--- src/rtl/timer_scheduler_pkg.sv ---
// Shared definitions for the timer scheduler: FSM state encoding and
// default sizing constants.
package timer_scheduler_pkg;

  localparam int DEF_NREQ  = 4;
  localparam int DEF_WIDTH = 32;

  typedef enum logic [1:0] {
    IDLE = 2'd0,
    LOAD = 2'd1,
    RUN  = 2'd2,
    DONE = 2'd3
  } state_t;

endpackage

--- src/rtl/timer_scheduler_rr_arbiter.sv ---
// Round-robin arbiter: scans requests starting at ptr, wrapping modulo NREQ,
// and returns the first asserted request as a one-hot winner.
module rr_arbiter
  import timer_scheduler_pkg::*;
#(
  parameter int NREQ  = DEF_NREQ,
  parameter int PTR_W = (NREQ > 1) ? $clog2(NREQ) : 1
) (
  input  logic [NREQ-1:0]  req,
  input  logic [PTR_W-1:0] ptr,
  output logic [NREQ-1:0]  winner,
  output logic             valid
);

  logic [PTR_W-1:0] idx;

  // Priority scan ptr, ptr+1, ... ; first hit wins, later hits are masked by valid
  always_comb begin
    winner = '0;
    valid  = 1'b0;
    idx    = '0;
    for (int i = 0; i < NREQ; i++) begin
      idx = PTR_W'((int'(ptr) + i) % NREQ);
      if (!valid && req[idx]) begin
        winner[idx] = 1'b1;
        valid       = 1'b1;
      end
    end
  end

endmodule

--- src/rtl/timer_scheduler.sv ---
// Timer scheduler: NREQ requesters share one down-counter, served one at a
// time in round-robin order. Each grant loads the winner's delay, counts it
// down to zero and pulses done to the owner.
// Optional feature: define TIMER_SCHED_ABORT_EN to add an abort input that
// cancels the active timer (no done pulse) from LOAD or RUN.
module timer_scheduler
  import timer_scheduler_pkg::*;
#(
  parameter int NREQ  = DEF_NREQ,
  parameter int WIDTH = DEF_WIDTH
) (
  input  logic                  clock,
  input  logic                  reset,
`ifdef TIMER_SCHED_ABORT_EN
  input  logic                  abort,
`endif
  input  logic [NREQ-1:0]       req,
  input  logic [NREQ*WIDTH-1:0] req_delay,
  output logic [NREQ-1:0]       grant,
  output logic [NREQ-1:0]       done,
  output logic                  busy,
  output logic [WIDTH-1:0]      count
);

  localparam int PTR_W = (NREQ > 1) ? $clog2(NREQ) : 1;

  state_t           state;
  logic [PTR_W-1:0] ptr;
  logic [PTR_W-1:0] win_idx;
  logic [NREQ-1:0]  arb_winner;
  logic             arb_valid;
  logic [PTR_W-1:0] arb_idx;
  logic [WIDTH-1:0] delay_arr [NREQ];

  function automatic logic [PTR_W-1:0] next_ptr(input logic [PTR_W-1:0] w);
    return (w == PTR_W'(NREQ - 1)) ? '0 : w + PTR_W'(1);
  endfunction

  for (genvar g = 0; g < NREQ; g++) begin : g_delay
    assign delay_arr[g] = req_delay[g*WIDTH +: WIDTH];
  end

  rr_arbiter #(
    .NREQ  (NREQ),
    .PTR_W (PTR_W)
  ) u_arb (
    .req    (req),
    .ptr    (ptr),
    .winner (arb_winner),
    .valid  (arb_valid)
  );

  // One-hot winner to index, kept so the owner's delay slice and next pointer are cheap to form
  always_comb begin
    arb_idx = '0;
    for (int i = 0; i < NREQ; i++) begin
      if (arb_winner[i]) arb_idx = PTR_W'(i);
    end
  end

  assign busy = (state != IDLE);

  // Scheduler FSM: arbitrate in IDLE, load delay, count down, pulse done, advance pointer
  always_ff @(posedge clock or posedge reset) begin
    if (reset) begin
      state   <= IDLE;
      grant   <= '0;
      done    <= '0;
      count   <= '0;
      ptr     <= '0;
      win_idx <= '0;
    end else begin
      done <= '0;
`ifdef TIMER_SCHED_ABORT_EN
      if (abort && (state == LOAD || state == RUN)) begin
        state <= IDLE;
        grant <= '0;
        count <= '0;
        ptr   <= next_ptr(win_idx);
      end else
`endif
      case (state)
        IDLE: begin
          if (arb_valid) begin
            grant   <= arb_winner;
            win_idx <= arb_idx;
            state   <= LOAD;
          end
        end
        LOAD: begin
          count <= delay_arr[win_idx];
          state <= RUN;
        end
        RUN: begin
          if (count == '0) begin
            done  <= grant;
            state <= DONE;
          end else begin
            count <= count - WIDTH'(1);
          end
        end
        DONE: begin
          ptr   <= next_ptr(win_idx);
          grant <= '0;
          state <= IDLE;
        end
        default: state <= IDLE;
      endcase
    end
  end

endmodule

--- config.mk ---
export PLATFORM = ihp-sg13g2
export DESIGN_NAME = timer_scheduler
export DESIGN_NICKNAME = d
export VERILOG_FILES = /design/src/rtl/timer_scheduler_pkg.sv /design/src/rtl/timer_scheduler_rr_arbiter.sv /design/src/rtl/timer_scheduler.sv
export SDC_FILE = /design/constraint.sdc
export NUM_CORES = 1
export LEC_CHECK = 0
export ABC_AREA = 1
export BUFFER_PORTS_ARGS = -buffer_cell sg13g2_buf_2
export CAP_MARGIN = 15
export CORE_MARGIN = 22
export CORE_UTILIZATION = 36
export CTS_BUF_LIST = sg13g2_buf_8
export DETAILED_ROUTE_END_ITERATION = 12
export SETUP_SLACK_MARGIN = 0.1
export SLEW_MARGIN = 40
export SYNTH_ARGS = -nofsm -noshare
export SYNTH_HDL_FRONTEND = slang
export SYNTH_SLANG_ARGS = --single-unit
export TNS_END_PERCENT = 10
--- constraint.sdc ---
create_clock -name clock -period 2.4 [get_ports clock]
set_input_delay 0.12 -clock clock [delete_from_list [all_inputs] [get_ports clock]]
set_output_delay 0.12 -clock clock [all_outputs]
set_load 0.03 [all_outputs]
Yosys cells after proc, flatten, opt, wreduce, memory -nomap -nowiden. Cells that the tools add are included.

ROM bits: 0. Memories kept: 0. Output and inout bits: 41. Input port bits: 134. Bits in writable memories: 0. Bits in registers: 46. Bits in latches: 0.

Reduce and logical (&&, ||, !) cells: 19. Multipliers: 0. Multiplexer cells: 40. $add $sub $neg: 5. Bitwise operators: 4. Equality and inequality tests: 7. Shift operators: 0. $lt $le $gt $ge: 9. Div/mod/pow operators: 0.

Operator list (number): $mux 32 (3); $bmux 32 s2 (1); $pmux 32 s2 (1); $logic_not 32->1 (1); $sub 32x1->32 const B (1); $mux 4 (7); $mux 1 (13); $lt 2x3->1 const B (4); $or 4x4->4 (3); $mux 2 (5); $bmux 1 s2 (4); $demux 1 s2 (4); $ge 2x1->1 const B (4); $pmux 2 s4 (1); $pmux 4 s2 (1); $reduce_and 2->1 (4); $logic_and 1x1->1 (7); $eq 2x2->1 const B (3); $ne 2x2->1 const B (3); $reduce_bool 2->1 (3); $add 2x1->2 const B (2); $add 2x2->2 const B (2); $ge 3x3->1 const B (1); $logic_not 1->1 (3); other kinds (3) (3).

Depth between registers and ports, before layout. Gate-level depths: netlist of the first run.

Depth in word-level cells: 15. Mapped depth: 18. Depth with buffers taken out: 14.

By module. From an unflattened synthesis of the first run, not the netlist that was laid out.

Cells, all modules: 644. Area, all modules: 7395.2 µm².

Modules (own cells, without submodules): timer_scheduler (times used 1, cells each 574, area an instance 6763.7 µm²); rr_arbiter (times used 1, cells each 70, area an instance 631.4 µm²).

Worst setup path before layout of the first run. OpenSTA, ideal clock, no wires.

Path kind: register to register. Start: register count[0]. End: register count[5]. Path slack: 153 ps. Data arrival time: 2119 ps. Path buffers: 5. Library setup time: 128 ps. Period minus slack after synthesis: 2247 ps. Required time: 2272 ps. Stages on the path, launching flop included: 19. Cell sequence: dfrbpq_1 nor2_2 nand4_1 nor3_2 nand4_1 nor3_2 nand4_1 buf_4 nor3_2 nand3_1 buf_4 nor2_2 nand2_2 buf_8 nand2_2 buf_8 buf_16 nand2_2 o21ai_1.

Longest elaborated chain between the ends: 3. Elaborated cells on any way between the ends: 6. Those cells by class: add/sub: 1; eq/ne: 1; mux: 2; reduce/logical: 2.

Ends and longest elaborated chain: start: declaration (line timer_scheduler.sv:22) `output logic [WIDTH-1:0] count`; start signal: assignment (line timer_scheduler.sv:91) `count <= delay_arr[win_idx];`; start signal: assignment (line timer_scheduler.sv:99) `count <= count - WIDTH'(1);`; $sub 32x1->32 or $logic_not 32->1 (tied branches) (line timer_scheduler.sv:99, timer_scheduler.sv:95); $mux 32 or $ne 2x2->1 (tied branches); $pmux 32 s2 or $reduce_and 2->1 (tied branches).

Parallel ways exist; a longest one is shown, timed or not. The select of a mux whose other input is x is not followed. A chain may end at the register's enable or synchronous reset.

Worst setup path after layout of the first run.
Start: register count[1]. End: register count[14].

The elaborated chain is that of the path after synthesis.

==> results.json, run 1 <==
{
  "fin_ws_ns": 0.1365,
  "ys_seq_area_frac": 0.3222,
  "synthMuxAreaShare": 0.002594,
  "yosysUniqueCellTypes": 27,
  "synth.cell_area_sq_um": 6995,
  "numCtsBuffers": 9,
  "grt_usage": 0.08304,
  "n_tap_cell": 0,
  "n_antenna_cell": 0,
  "synth_seq_cells": 46,
  "outcome": "complete, no violations",
  "fin_skew_ns": 0.002620,
  "fp.dieH_microns": 183.4,
  "gp_congestion": 0.5674,
  "ios": 175,
  "grt_pass1_vias": 4725,
  "max-vdd-ir-drop_uv": 9581,
  "arrival_ns": 2.32,
  "hold_buffers": 0,
  "htree_levels": 3,
  "fp.dieW_microns": 183.4,
  "syn_nets": 735,
  "power.total_mw": 4.260,
  "final_common_cell": "buf_2",
  "start_kind": "register",
  "drt-initial-drc-count": 258,
  "endpoint_kind": "register",
  "grt_pass1_wl_microns": 31980,
  "cts_tree": "done",
  "grt.overflow.total": 0,
  "dp_hpwl_microns": 18130,
  "cap_violations": 0,
  "antenna_found_initial": 0,
  "gr-usage-metal4": 0,
  "critPathKind": "register to register",
  "synth_compound_area_frac": 0.2954,
  "clk_pin_slew_worst_paths_ns": 0.03,
  "synth_comb_area_leader": "compound AO/OA/AOI/OAI gates",
  "cts_sinks": 46,
  "use_metal3": 0.1261,
  "initial_utilization": 0.3693,
  "clockRootBuffer": "buf_8",
  "drt_wl_total_microns": 21680,
  "slew_viol_final": 0,
  "firstDrtPassIters": 4,
  "clk_path_buf_depth": 2,
  "fin_tns_setup_ns": 0,
  "rows": 36,
  "drc_errors": 0,
  "pre_cts_slack_ns": -0.04567,
  "period_share": 0.9431,
  "die_area_sq_um": 33630,
  "viasPerCell": 5.771,
  "busiest_layer": "Metal2",
  "grtUsagemetal2": 0.2168,
  "detail_route.wl_per_cell_microns": 25.99,
  "drive_gt1_frac": 0.2506,
  "core_sq_um": 18940,
  "timing.fmax_mhz": 441.8,
  "max_slew.worst_pin.slew_ns": 0.3754,
  "fin_crit_ns": 2.264,
  "ant_nets": 0,
  "syn_area_per_cell_sq_um": 11.64,
  "dp.cells": 795,
  "hold_path_class": "input pin to asynchronous set/reset pin",
  "synthCells": 601,
  "final_cell_count_no_fill": 834,
  "syn2layout_area_growth_pct": 29.91,
  "worstPathRequired_ns": 2.45,
  "synth-simple-area-share": 0.2519,
  "fin_nets": 968,
  "synthXorXnorAreaFrac": 0.008301,
  "portBuffers": 174,
  "clk_latency_ns": 0.17,
  "grt_max_degree": 9,
  "ys.warnings.count": 1,
  "final_cell_mix": "177 x buf_2, 104 x nand2_1, 93 x o21ai_1, 90 x a21oi_1, 81 x buf_1",
  "drv_fanout": 0,
  "setup_viol": 0,
  "hold_viol": 0,
  "path_max_fanout": 4,
  "max-slew-margin-rel": 0.8503,
  "vias": 4813,
  "rsz0062_at_grt": "yes",
  "p_leak_nw": 653.8,
  "p_per_area_nw_per_um2": 468.8
}
synthesized netlist by cell type:
cell type    n  area share
nor2b_1      4      0.0052
nand2b_1    10       0.013
nor2_2       3      0.0047
inv_1       78       0.061
mux2_1       1      0.0026
xor2_1       1      0.0021
and2_1       2      0.0026
buf_1       30       0.031
nand4_1      7       0.011
a21oi_1     90        0.12
nor2_1      43       0.045
nand2_1    104        0.11
a22oi_1     10       0.016
nand2_2      7       0.011
a221oi_1     3      0.0062
or2_2        1      0.0016
xnor2_1      3      0.0062
buf_8        2      0.0067
nand3_1     22       0.029
buf_4        7       0.015
buf_16       1      0.0065
nor3_2       4      0.0093
dfrbpq_1    46        0.32
a21o_1      20       0.036
o21ai_1     93        0.12
nor3_1       7      0.0091
nand3b_1     2      0.0036
final timing paths:
| check | cells after the start | start | end | slack (ns) |
|---|---|---|---|---|
| min reg2reg | 2 | grant[3] | done[3] | 0.28 |
| min | 2 | reset | count[23] | 0.25 |
| max reg2reg | 21 | count[1] | count[14] | 0.14 |
| max in group asynchronous | 4 | reset | count[1] | 1.59 |
| min in group clock | 5 | req_delay[45] | count[13] | 0.25 |
| max | 21 | count[1] | count[14] | 0.14 |
kinds of logic (layout without fill, tap and decap cells):
kind of cell,count (synthesis),in the layout
AO/OA/AOI/OAI,216,216
AND/OR/NAND/NOR,216,216
buffers and inverters,118,351
flip-flops,46,46
XOR/XNOR,4,4
multiplexers,1,1
report_power, final:
group	internal, mW	switching, mW
sequential	1.52	0.214
clock	0.278	0.201
combinational	0.769	1.28
flip-flops by register name, indices dropped and copies added, names as in the netlist:
signal,flops
count,32
done,4
grant,4
ptr,2
state,2
win_idx,2
area by class of cell:
class	instances	area, sq um
Clock inverter	2	10.89
Fill cell	1224	9856
Sequential cell	46	2257
Multi-Input combinational cell	437	3912
Timing Repair Buffer	262	2270
Inverter	78	424.6
Clock buffer	9	212.3
per-stage QoR:
step / area, sq um / util / hold slack (ns)
2_1_floorplan: 6995 / - / 0.3331
3_3_place_gp: 8606 / 0.4543 / 0.2776
3_5_place_dp: 8606 / 0.4543 / 0.2761
4_1_cts: 8858 / 0.4676 / 0.2270
5_1_grt: 9087 / 0.4797 / 0.2474
6_report: 9087 / 0.4797 / 0.2503
critical path, cell delays in order (launching register included):
cell	delay [ns]
dfrbpq_2	0.21
nor2_2	0.10
nand4_1	0.16
nor3_2	0.17
nand4_1	0.18
nor3_2	0.17
buf_1	0.11
buf_1	0.07
buf_1	0.06
buf_1	0.06
buf_1	0.07
buf_1	0.07
buf_1	0.06
buf_1	0.07
buf_1	0.07
buf_1	0.09
buf_1	0.08
nand3_1	0.10
a21oi_1	0.09
a22oi_1	0.06
nand2_1	0.05
o21ai_1	0.04
per-layer routing:
metal   wire [microns]  share of wire
Metal5               0              0
Metal4             552          0.025
Metal3            9087           0.42
Metal2           12040           0.56
repair_timing:
action | 4_1_cts | 5_1_grt
setup buffers | 3 | 25
hold endpoints to repair | 0 | 0
gates resized for setup | 0 | 11
setup endpoints to repair | 28 | 37
pin swaps | 2 | 7
No activity file was read; power rests on OpenSTA's default activity.
==> run 2, diff against run 1 <==
==> constraint.sdc (replaced) <==
create_clock -name clock -period 2.6 [get_ports clock]
set_input_delay 0.13 -clock clock [delete_from_list [all_inputs] [get_ports clock]]
set_output_delay 0.13 -clock clock [all_outputs]
set_load 0.03 [all_outputs]
==> run 2 against run 1 <==
Critical path type unchanged. Utilization decreased by 1.0 points. Highest routed layer unchanged. Sequential share of layout area grew 0.51 points. Global-route usage barely moved. Non-clock buffer count fell by 21. Maximum frequency decreased by 5.7%.
==> results.json, run 2 (synthesized netlist as in run 1, its figures left out) <==
{
  "holdWs_ns": 0.2473,
  "cpPeakStageDelay_ns": 0.23,
  "vias": 4731,
  "initial_utilization": 0.3693,
  "fin_crit_ns": 2.401,
  "fp.dieH_microns": 183.4,
  "critPathSlowestCell": "dfrbpq_1",
  "detail_route.wl_per_cell_microns": 25.93,
  "max-vdd-ir-drop_uv": 4532,
  "grt_max_degree": 9,
  "critPathBufInv": 4,
  "final_core_util": 0.4693,
  "holdPathEnd": "count[13]",
  "gp_congestion": 0.5727,
  "dp_hpwl_microns": 17870,
  "final_cell_mix": "176 x buf_2, 104 x nand2_1, 93 x o21ai_1, 90 x a21oi_1, 80 x inv_1",
  "drc_errors": 0,
  "grt_pass1_vias": 4708,
  "outcome": "complete, no violations",
  "reg2reg_slack_ns": 0.20,
  "grt.overflow.total": 0,
  "pre_cts_slack_ns": 0.03918,
  "path_delay_family": "simple AND/OR/NAND/NOR gates",
  "drt_wl_total_microns": 21090,
  "fin_tns_setup_ns": 0,
  "antenna_found_initial": 0,
  "p_per_area_nw_per_um2": 436.3,
  "numCtsBuffers": 9,
  "reg_top3": "count: 32 flops, done: 4 flops, grant: 4 flops",
  "cts_tree": "done",
  "rows": 36,
  "hold_buffers": 0,
  "wl_metal4_microns": 673,
  "cap_violations": 0,
  "arrival_ns": 2.45,
  "dp.cells": 793,
  "power.total_mw": 3.878,
  "cts_sinks": 46,
  "fin_ws_ns": 0.1994,
  "clk_pin_slew_worst_paths_ns": 0.03,
  "ant_nets": 0,
  "n_tap_cell": 0,
  "syn2layout_area_growth_pct": 27.08,
  "final_cell_count_no_fill": 813,
  "die_area_sq_um": 33630,
  "firstDrtPassIters": 4,
  "fin_nets": 947,
  "period_share": 0.9233,
  "setup_viol": 0,
  "final_common_cell": "buf_2",
  "route.metal3.wl_microns": 8891,
  "fin_skew_ns": 0.003887,
  "ios": 175,
  "p_leak_nw": 658.1,
  "crit_chain": "nor2_2 -> nand4_1 -> buf_2 -> nor3_2 -> nand4_1 -> nor3_2 -> nand4_1 -> nor3_2 -> nand3_1 -> buf_4 -> nor3_2 -> nor2_2 -> buf_1 -> buf_1 -> o21ai_1",
  "rsz0062_at_grt": "no",
  "rr_startpoint": "count[0]",
  "critPathKind": "register to register",
  "hold_viol": 0,
  "drv_fanout": 0,
  "max_slew.worst_pin.slew_ns": 0.2425,
  "grt_pass1_wl_microns": 31690,
  "fp.dieW_microns": 183.4,
  "fin_area_sq_um": 8889,
  "drt-initial-drc-count": 258,
  "regMostFlops": "count",
  "reg2reg_to": "count[4]",
  "core_sq_um": 18940,
  "largest_reg_flops": 32,
  "clockRootBuffer": "buf_8",
  "min_from": "req_delay[45]",
  "place_area_sq_um": 8582,
  "portBuffers": 174,
  "r2r_cells": 15,
  "viasPerCell": 5.819,
  "hold_path_class": "input pin to register",
  "drive_gt1_frac": 0.2497,
  "timing.fmax_mhz": 416.6,
  "max-slew-margin-rel": 0.9033,
  "grt_usage": 0.08263,
  "path_max_fanout": 8,
  "slew_viol_final": 0,
  "wl_metal2_microns": 11520,
  "start_kind": "register",
  "n_antenna_cell": 0,
  "whs_path_depth": 5,
  "worstPathRequired_ns": 2.65,
  "crit_top_cell": "nor3_2",
  "endpoint_kind": "register",
  "clk_latency_ns": 0.18,
  "clk_path_buf_depth": 2,
  "htree_levels": 3
}
run 2: cell types whose count changed in the layout (fill, tap and decap cells not counted):
cell	previous run	this run
buf_1	81	64
buf_2	177	176
buf_4	2	1
buf_8	11	9
dfrbpq_1	44	46
dfrbpq_2	2	0
run 2: worst register-to-register path, stage delays in order, from the launching register on:
cell,delay [ns]
dfrbpq_1,0.23
nor2_2,0.12
nand4_1,0.14
buf_2,0.12
nor3_2,0.13
nand4_1,0.22
nor3_2,0.19
nand4_1,0.20
nor3_2,0.12
nand3_1,0.11
buf_4,0.10
nor3_2,0.10
nor2_2,0.09
buf_1,0.13
buf_1,0.16
o21ai_1,0.11
run 2: report_power, final:
group          switching (mW)  internal, mW
combinational            1.15         0.677
clock                   0.191         0.257
sequential              0.197          1.40
run 2: worst max path at each step:
stage              from        end  slack (ns)  cells after the start
5_1_grt        count[0]  count[23]        0.05                     15
2_1_floorplan  count[0]   count[5]        0.35                     18
3_3_place_gp   count[0]  count[29]        0.22                     14
6_report       count[0]   count[4]        0.20                     15
3_5_place_dp   count[0]  count[23]        0.04                     13
4_1_cts        count[0]  count[23]        0.10                     14
run 2: timing repair:
item,in CTS,in global routing
pin swaps,1,6
endpoints found under the setup margin,18,28
setup buffers,2,7
gates resized for setup,0,3
run 2: area by class of cell:
class	instances	area (sq um)
fill	1262	10050
multi-input combinational	437	3912
sequential	46	2253
timing repair buffer	241	2076
inverter	78	424.6
clock buffer	9	212.3
clock inverter	2	10.89
run 2: per-layer routing:
layer	global-route usage	vias up	share of wire
Metal4	0	0	0.032
Metal2	0.2161	2151	0.55
Metal1	-	2452	-
Metal5	0	-	0
Metal3	0.1252	128	0.42
